### config.mk
export PLATFORM = asap7
export DESIGN_NAME = pipe_seq_ctrl
export DESIGN_NICKNAME = d
export VERILOG_FILES = /design/src/rtl/pipe_seq_ctrl.sv
export SDC_FILE = /design/constraint.sdc
export NUM_CORES = 1
export LEC_CHECK = 0
export BUFFER_PORTS_ARGS = -buffer_cell BUFx2_ASAP7_75t_R
export CAP_MARGIN = 40
export CORE_AREA = 1 1 10.8 11
export CORNER = BC
export DETAILED_ROUTE_END_ITERATION = 10
export DIE_AREA = 0 0 11.8 12
export MAX_ROUTING_LAYER = M5
export REMOVE_ABC_BUFFERS = 1
export SETUP_SLACK_MARGIN = 10.0
export SLEW_MARGIN = 20
export SYNTH_ARGS = -nofsm -noshare
export SYNTH_HDL_FRONTEND = slang
export SYNTH_SLANG_ARGS = --single-unit
### constraint.sdc
# times in ps, capacitances in fF
create_clock -name clk -period 355 [get_ports clk]
set_input_delay 71 -clock clk [delete_from_list [all_inputs] [get_ports clk]]
set_output_delay 71 -clock clk [all_outputs]
set_load 1 [all_outputs]
### src/rtl/pipe_seq_ctrl.sv
// Pipeline sequencing controller: merges load-use, branch, multi-cycle EXE and
// data-memory-wait causes into per-stage hold/flush controls plus a stall counter.
module pipe_seq_ctrl #(
    parameter int MC_CYCLES = 4,
    parameter int CNT_W     = 16
) (
    input  logic             clk,
    input  logic             rst,
    input  logic             ld_hazard,
    input  logic             br_taken,
    input  logic             mc_start,
    input  logic             mem_ready,
    input  logic             cnt_clr,
    output logic             stall_fe,
    output logic             stall_de,
    output logic             stall_ex,
    output logic             stall_me,
    output logic             flush_de,
    output logic             flush_ex,
    output logic             bubble_me,
    output logic             mc_done,
    output logic [CNT_W-1:0] stall_cycles
);

    typedef enum logic [1:0] {RUN, LDSTALL, MCWAIT} state_e;

    state_e           state_q, state_d;
    logic [7:0]       cnt_q, cnt_d;
    logic [CNT_W-1:0] stall_cycles_q, stall_cycles_d;

    always_ff @(posedge clk or negedge rst) begin
        if (!rst) begin
            state_q        <= RUN;
            cnt_q          <= '0;
            stall_cycles_q <= '0;
        end else begin
            state_q        <= state_d;
            cnt_q          <= cnt_d;
            stall_cycles_q <= stall_cycles_d;
        end
    end

    always_comb begin
        state_d   = state_q;
        cnt_d     = cnt_q;
        stall_fe  = 1'b1;
        stall_de  = 1'b1;
        stall_ex  = 1'b1;
        stall_me  = 1'b1;
        flush_de  = 1'b0;
        flush_ex  = 1'b0;
        bubble_me = 1'b0;
        mc_done   = 1'b0;
        // Outputs are Mealy, so they are gated by reset to stay quiet while held.
        if (!rst) begin
            state_d = RUN;
        end else if (!mem_ready) begin
            stall_fe = 1'b0;
            stall_de = 1'b0;
            stall_ex = 1'b0;
            stall_me = 1'b0;
        end else begin
            unique case (state_q)
                RUN: begin
                    if (br_taken) begin
                        flush_de = 1'b1;
                        flush_ex = 1'b1;
                    end else if (mc_start) begin
                        stall_fe  = 1'b0;
                        stall_de  = 1'b0;
                        stall_ex  = 1'b0;
                        bubble_me = 1'b1;
                        cnt_d     = 8'(MC_CYCLES - 2);
                        state_d   = MCWAIT;
                    end else if (ld_hazard) begin
                        stall_fe = 1'b0;
                        stall_de = 1'b0;
                        flush_ex = 1'b1;
                        state_d  = LDSTALL;
                    end
                end
                // EXE already holds the bubble; re-seen hazard must not stall again.
                LDSTALL: state_d = RUN;
                MCWAIT: begin
                    if (cnt_q != 8'd0) begin
                        stall_fe  = 1'b0;
                        stall_de  = 1'b0;
                        stall_ex  = 1'b0;
                        bubble_me = 1'b1;
                        cnt_d     = cnt_q - 8'd1;
                    end else begin
                        mc_done = 1'b1;
                        state_d = RUN;
                    end
                end
                default: state_d = RUN;
            endcase
        end
    end

    always_comb begin
        stall_cycles_d = stall_cycles_q;
        if (cnt_clr)
            stall_cycles_d = '0;
        else if (!stall_fe && !(&stall_cycles_q))
            stall_cycles_d = stall_cycles_q + CNT_W'(1);
    end

    assign stall_cycles = stall_cycles_q;

endmodule

* Yosys cells after proc, flatten, opt, wreduce, memory -nomap -nowiden *
Index checks and enable logic that the tools add are counted.
W data, S select, Z words.

storage, ports and cells
  register bits = 26
  input bits = 7
  output and inout port bits = 24
  logic and storage cells = 69

cells by class
  $add $sub $neg = 2
  eq/ne operators = 8
  muxes and demuxes = 46
  reductions and logical operators = 10

operators by type and width
  operator                 count
  $mux W16                 2
  $mux W1                  30
  $mux W8                  3
  $add A16 B1 Y16 const B  1
  $pmux W8 S2              1
  $reduce_and A16 Y1       1
  $mux W2                  6
  $reduce_bool A8 Y1       1
  $sub A8 B1 Y8 const B    1
  $ne A2 B2 Y1 const B     3
  $ne A3 B3 Y1 const B     2
  $pmux W1 S2              3
  $reduce_and A6 Y1        1
  $ne A4 B4 Y1 const B     1
  $pmux W2 S2              1
  $reduce_and A4 Y1        1
  $reduce_bool A2 Y1       2
  $eq A2 B2 Y1 const B     1
  $logic_not A1 Y1         2
  $logic_not A2 Y1         1
  $ne A2 B1 Y1 const B     1
  $logic_and A1 B1 Y1      1

* Logic depth before layout (Yosys ltp) *
Gate-level depths: netlist (run 1).

  depth after elaboration = 10
  gate-level depth with buffers = 8

* Worst setup path before layout (run 1) *
No wires, ideal clock.

  path type = register to output
  start point = register cnt_q[0]
  end point = output port stall_fe
  data arrival time = 197.8 ps
  required time = 284.0 ps
  slack = 86.2 ps
  stages on the path, launching flop included = 7
  path buffers = 2
  cells stage by stage = DFFASRHQNx1 AND4x1 AND2x2 AND3x1 OR2x2 BUFx2 BUFx2

between the ends
  cells in the longest elaborated chain, start to end = 5

RTL lines
  element                 line  RTL
  from (decl)             28    logic [7:0] cnt_q, cnt_d;
  from (signal assigned)  38    cnt_q <= cnt_d;
  $reduce_bool A8 Y1      85    if (cnt_q != 8'd0) begin
  $mux W1                 n/a
  $pmux W1 S2             n/a
  $mux W1 (2 in series)   n/a
  to (decl)               14    output logic stall_fe,

Every way passes these cells.

* Worst setup path in the final report (run 1) *
  start point = register cnt_q[0]
  end point = output port stall_fe

between the ends
  cells in the longest elaborated chain, start to end = 5

RTL lines
  element             line  RTL
  $reduce_bool A8 Y1  85
  $mux W1             85
  $pmux W1 S2         63    unique case (state_q)
  $mux W1             57    end else if (!mem_ready) begin
  $mux W1             55    if (!rst) begin

Every way passes these cells.

==> run metrics, run 1 <==
Syn Inst Count 174; critical-path maximum fanout 9; Distinct cells, synth 29; global-route layer with the greatest usage M2; Congestion Overflow GR 0; register area share after synthesis 0.424; Ports 31; Via density 5.83; Num CTS Buffers 3; Tcrit/Tclk final 0.885; Port Buffers 30; max frequency 3.18 GHz; pre-CTS setup slack 76.2 ps; GPL Wtd Cong 0.558; Yosys reg bits 26; clk sinks 26; final setup fails 0; LEAKAGE 13.6 nW; crit path from cnt_q[0]; M2 usage 0.0873; worst r2r src stall_cycles[2]; initial cell density of the core 0.245; fin. max-slew vios 0; r2r endpoint stall_cycles[15]; GR Util M4 0.0112; first-pass GRT wire length 702 um; post-CTS resize count 0; share of the synthesized area in the top cell type 0.424; TNS Setup 0 ps; total core area 95.0 um2; number of diodes 0; PwrDens 7360 nW/um2; detailed placement HPWL 336 um; grt M3 use 0.0724; M2 wire length 182 um; Die Y-Extent 12 um; Worst EP required 284 ps; Critical Path AT 243 ps; top cell type by total area after synthesis DFFASRHQNx1; pin count of the biggest net entering global routing 21; Setup Skew 3.82 ps; RSZ-0062 raised after global routing false; Die ar. 142 um2; Fin. Hold Viols 0; DRC viols 0; Max Root-Sink Buffers 2; total track usage 0.0483; Syn Std Cell Area 23.3 um2; Setup crit end kind primary output; CTS tree done; CTS Root Cell BUFx2; WL M4 29 um; worst hold path class input pin to asynchronous set/reset pin; WS Path Type flop to primary output; yosys warns 1; router iterations before antenna repair 3; Clk pin slew, worst setup/hold paths 31 ps; min setup slack post-route 40.9 ps; worst-margin pin slew 73.3 ps; Clk Latency, worst-skew pair 38 ps; share of cells above drive strength 1 0.323; Critical Path End stall_fe; die width 11.8 um; area grow syn2layout 22.6%; max cap viols 0; worst reg2reg path depth 6; WL/cell 1.44 um; row count 36; Nets 234; CP startpoint kind flop; post-detailed-route count of antenna-violating nets 0; minimum clock period 314 ps; wire length on M3 201 um; Fillers 468; r2r setup slk 95 ps; H-tree levels 1; outcome complete, no violations; VDD IR-drop max 1590 uV; Slew HR 0.771; post-CTS setup buffers 0; DRT Wirelength 428 um; via count 1736; Mean Syn Cell Area 0.134 um2; dominant cells by area after synthesis DFFASRHQNx1 42%, OA211x2 5.5%, OAI21x1 5.0%; Hold-fix buffers, CTS 0; Starting DRT DRC Count 37; vias in the first global route 1584
## how the worst min path moves through the flow
stage | slack (ps) | start | cells after the start | endpoint
2_1_floorplan | 35 | cnt_q[7] | 1 | cnt_q[7]
3_3_place_gp | 38 | cnt_q[7] | 1 | cnt_q[7]
3_5_place_dp | 38 | cnt_q[7] | 1 | cnt_q[7]
4_1_cts | 31 | rst | 1 | cnt_q[1]
5_1_grt | 31 | rst | 1 | cnt_q[1]
6_report | 31 | rst | 1 | cnt_q[1]
## critical path, stage by stage, from the launching register on
cell         delay [ps]
DFFASRHQNx1          61
AND4x1               42
AND2x2               20
AND3x1               30
OR2x2                32
BUFx2                19
## per-stage QoR
stage,util,total power (W),hold WS (ps),area (um2),std cells
after CTS,0.300,0.000212,30.6,28.5,298
after floorplan,-,0.000139,35.3,23.8,191
final,0.300,0.000210,30.7,28.5,298
after global placement,0.296,0.000154,37.8,28.1,294
after global routing,0.300,0.000218,31.0,28.5,298
after detailed placement,0.296,0.000154,37.5,28.1,294
## Yosys cell counts
master	n
OR3x2	2
TIEHIx1	1
OR3x4	1
OAI21x1	10
OAI22x1	2
AOI211x1	1
AND2x2	8
AO21x1	10
INVx1	25
OR2x2	7
AOI21x1	6
NOR2x1	3
BUFx3	1
OR4x2	2
AND4x1	3
OR5x1	2
OA211x2	11
NAND2x1	12
AO32x1	2
AND3x2	1
NOR3x1	2
AND3x1	8
AND5x1	2
OR3x1	8
OR4x1	4
AO22x1	1
DFFASRHQNx1	26
OA21x2	6
BUFx2	7
## routing by layer
metal  vias to the layer above  share of wire
M4                          19          0.068
M3                          78           0.47
M7                           -              0
M2                         954           0.43
M5                           0          0.033
M6                           0              0
M1                         685              -
## layout make-up
type / instances / area (um2) / area share
Inverter: 25 / 1.09 / 0.0383
Sequential cell: 26 / 9.86 / 0.346
Tap cell: 72 / 2.10 / 0.0736
Timing Repair Buffer: 31 / 2.27 / 0.0798
Tie cell: 26 / 1.14 / 0.0399
Clock buffer: 4 / 0.394 / 0.0138
Multi-Input combinational cell: 114 / 11.7 / 0.409
## registers in the layout, indices dropped and copies added (netlist names)
register,cells
state_q,2
stall_cycles,16
cnt_q,8
## cell usage in the layout (no fill, tap or decap)
master | Yosys | layout
NOR2x1 | 3 | 3
OR3x1 | 8 | 8
BUFx3 | 1 | 1
BUFx2 | 7 | 33
OR3x4 | 1 | 1
AO32x1 | 2 | 2
OA21x2 | 6 | 6
OAI22x1 | 2 | 2
OA211x2 | 11 | 11
AOI211x1 | 1 | 1
OR3x2 | 2 | 2
OR4x1 | 4 | 4
BUFx8 | 0 | 1
AOI21x1 | 6 | 6
AO21x1 | 10 | 10
OR5x1 | 2 | 2
AND2x2 | 8 | 8
OR4x2 | 2 | 2
AND3x1 | 8 | 8
AND5x1 | 2 | 2
DFFASRHQNx1 | 26 | 26
OR2x2 | 7 | 7
NOR3x1 | 2 | 2
AND4x1 | 3 | 3
INVx1 | 25 | 25
NAND2x1 | 12 | 12
AO22x1 | 1 | 1
OAI21x1 | 10 | 10
TIEHIx1 | 1 | 26
AND3x2 | 1 | 1
## power breakdown
group | switching, W | internal [W]
sequential | 0.00000998 | 0.0000751
combinational | 0.0000392 | 0.0000278
clock | 0.0000335 | 0.0000243
total | 0.0000827 | 0.000127
## logic make-up (layout without fill, tap and decap cells)
logic type / Yosys count / in the layout / synth area share
and+or+nand+nor: 65 / 65 / 0.266
AOI/OAI and AO/OA: 49 / 49 / 0.235
other: 1 / 26 / 0.00188
DFF: 26 / 26 / 0.424
buffers and inverters: 33 / 60 / 0.0727
No activity file was read; power rests on OpenSTA's default activity.
==> run 2, diff against run 1 <==
==> constraint.sdc (replaced) <==
# times in ps, capacitances in fF
create_clock -name clk -period 270 [get_ports clk]
set_input_delay 54 -clock clk [delete_from_list [all_inputs] [get_ports clk]]
set_output_delay 54 -clock clk [all_outputs]
set_load 1 [all_outputs]
==> run 2 against run 1 <==
Compared with the run above: largest cell class unchanged; first-iteration DRC count is 5.4% higher; routed wire length is 14% higher; highest routed layer unchanged; final cell count is 7.0% higher; sequential power is 26% higher.
==> run metrics, run 2 (synthesized netlist as in run 1, its figures left out) <==
Worst path max stage delay 48 ps; crit path from state_q[1]; final instance area 30.5 um2; Congestion Overflow GR 0; Crit-path slowest cell DFFASRHQNx1; WS Path Type flop to primary output; worst hold path class input pin to asynchronous set/reset pin; vias in the first global route 1630; RSZ-0062 raised after global routing false; Tcrit/Tclk final 0.933; worst hold slack 9.21 ps; row count 36; combinational share of power 0.410; Largest register FFs 16; commonest cells after routing, fill and taps aside 33 x BUFx2, 26 x DFFASRHQNx1, 26 x TIEHIx1; max frequency 3.97 GHz; CTS tree done; total track usage 0.0527; Setup crit end kind primary output; max cap viols 0; Clk Latency, worst-skew pair 38 ps; Flop pwr share 0.370; fin. max-slew vios 0; initial cell density of the core 0.245; r2r endpoint stall_cycles[11]; Worst EP required 216 ps; Setup Skew 4.49 ps; die width 11.8 um; Fin. Hold Viols 0; Critical Path AT 198 ps; first-pass GRT wire length 775 um; Finished Core Util 0.321; Via density 5.83; total core area 95.0 um2; Ports 31; worst-margin pin slew 73.4 ps; GPL Wtd Cong 0.549; TNS Setup 0 ps; outcome complete, no violations; share of cells above drive strength 1 0.385; WL/cell 1.53 um; Post-DP Area 28.5 um2; clk sinks 26; Slew HR 0.771; CP startpoint kind flop; commonest non-fill, non-tap cell in the layout BUFx2; Max Root-Sink Buffers 2; worst r2r src stall_cycles[2]; VDD IR-drop max 2890 uV; pin count of the biggest net entering global routing 26; final setup fails 0; Num CTS Buffers 3; Hold-fix buffers, CTS 0; router iterations before antenna repair 2; Port Buffers 30; Starting DRT DRC Count 39; DRT Wirelength 487 um; critical-path maximum fanout 7; Clk pin slew, worst setup/hold paths 32 ps; LEAKAGE 16.2 nW; PwrDens 9530 nW/um2; H-tree levels 1; sw frac 0.404; Net Switching 0.000117 W; clock power share 0.220; Die Y-Extent 12 um; r2r setup slk 27 ps; worst reg2reg path depth 7; Critical Path, Cell by Cell BUFx3 > NAND2x1 > AOI21x1 > OA21x2 > OR2x6 > BUFx2; CTS Root Cell BUFx2; Int Power 0.000173 W; detailed placement HPWL 356 um; post-detailed-route count of antenna-violating nets 0; Nets 255; Die ar. 142 um2; minimum clock period 252 ps; area grow syn2layout 31.0%; number of diodes 0; Critical Path End stall_fe; via count 1861; DRC viols 0
run 2: changes by cell type in the layout (fill, tap and decap cells not counted), sizes merged:
cell,delta
OR2,+1
INV,+1
BUF,+19
run 2: area by class of cell:
class                           count  area (um2)
Fill cell                         473        64.5
Multi-Input combinational cell    115        12.0
Sequential cell                    26        9.86
Timing Repair Buffer               51        4.02
Tap cell                           72        2.10
Tie cell                           26        1.14
Inverter                           25        1.09
Clock buffer                        3       0.219
Clock inverter                      1      0.0729
run 2: power by group through the flow:
stage	sequential, W	clock (W)	combinational (W)
2_1_floorplan	0.000113	0	0.0000698
3_3_place_gp	0.000115	0	0.0000913
4_1_cts	0.000108	0.0000650	0.000104
3_5_place_dp	0.000115	0	0.0000918
6_report	0.000107	0.0000637	0.000119
5_1_grt	0.000108	0.0000693	0.000125
run 2: worst min path at each step:
stage | to | slack (ps) | depth (start not counted)
floorplan | cnt_q[7] | 35 | 1
global placement | cnt_q[7] | 37 | 1
detailed placement | cnt_q[7] | 37 | 1
CTS | state_q[0] | 9 | 1
global route | state_q[0] | 7 | 1
finish | state_q[0] | 9 | 1
run 2: what timing repair did:
action                                  4_1_cts  5_1_grt
setup buffers                                 7        9
gates cloned                                  0        1
pin swaps                                     1        3
gates resized for setup                       2        1
endpoints found under the setup margin        4        3
run 2: metal layers:
metal | global-route usage | vias to the layer above | routed length, um
M5 | 0.00685 | 0 | 12
M7 | - | - | 0
M6 | - | 0 | 0
M2 | 0.0986 | 1029 | 204
M3 | 0.0785 | 87 | 239
M4 | 0.0134 | 17 | 32
M1 | - | 728 | -
run 2: critical path, delay by kind of cell, from the launching register on:
family | cells | cell delay [ps]
and+or+nand+nor | 2 | 39
buffers and inverters | 2 | 32
DFF | 1 | 48
AOI/OAI and AO/OA | 2 | 40
run 2: stage by stage:
stage	power, W	instances	setup slack [ps]
after floorplan	0.000183	191	27.5
after global placement	0.000206	298	36.8
after detailed placement	0.000206	298	33.4
after CTS	0.000277	309	10.2
after global routing	0.000302	319	11.1
final	0.000290	319	18.1
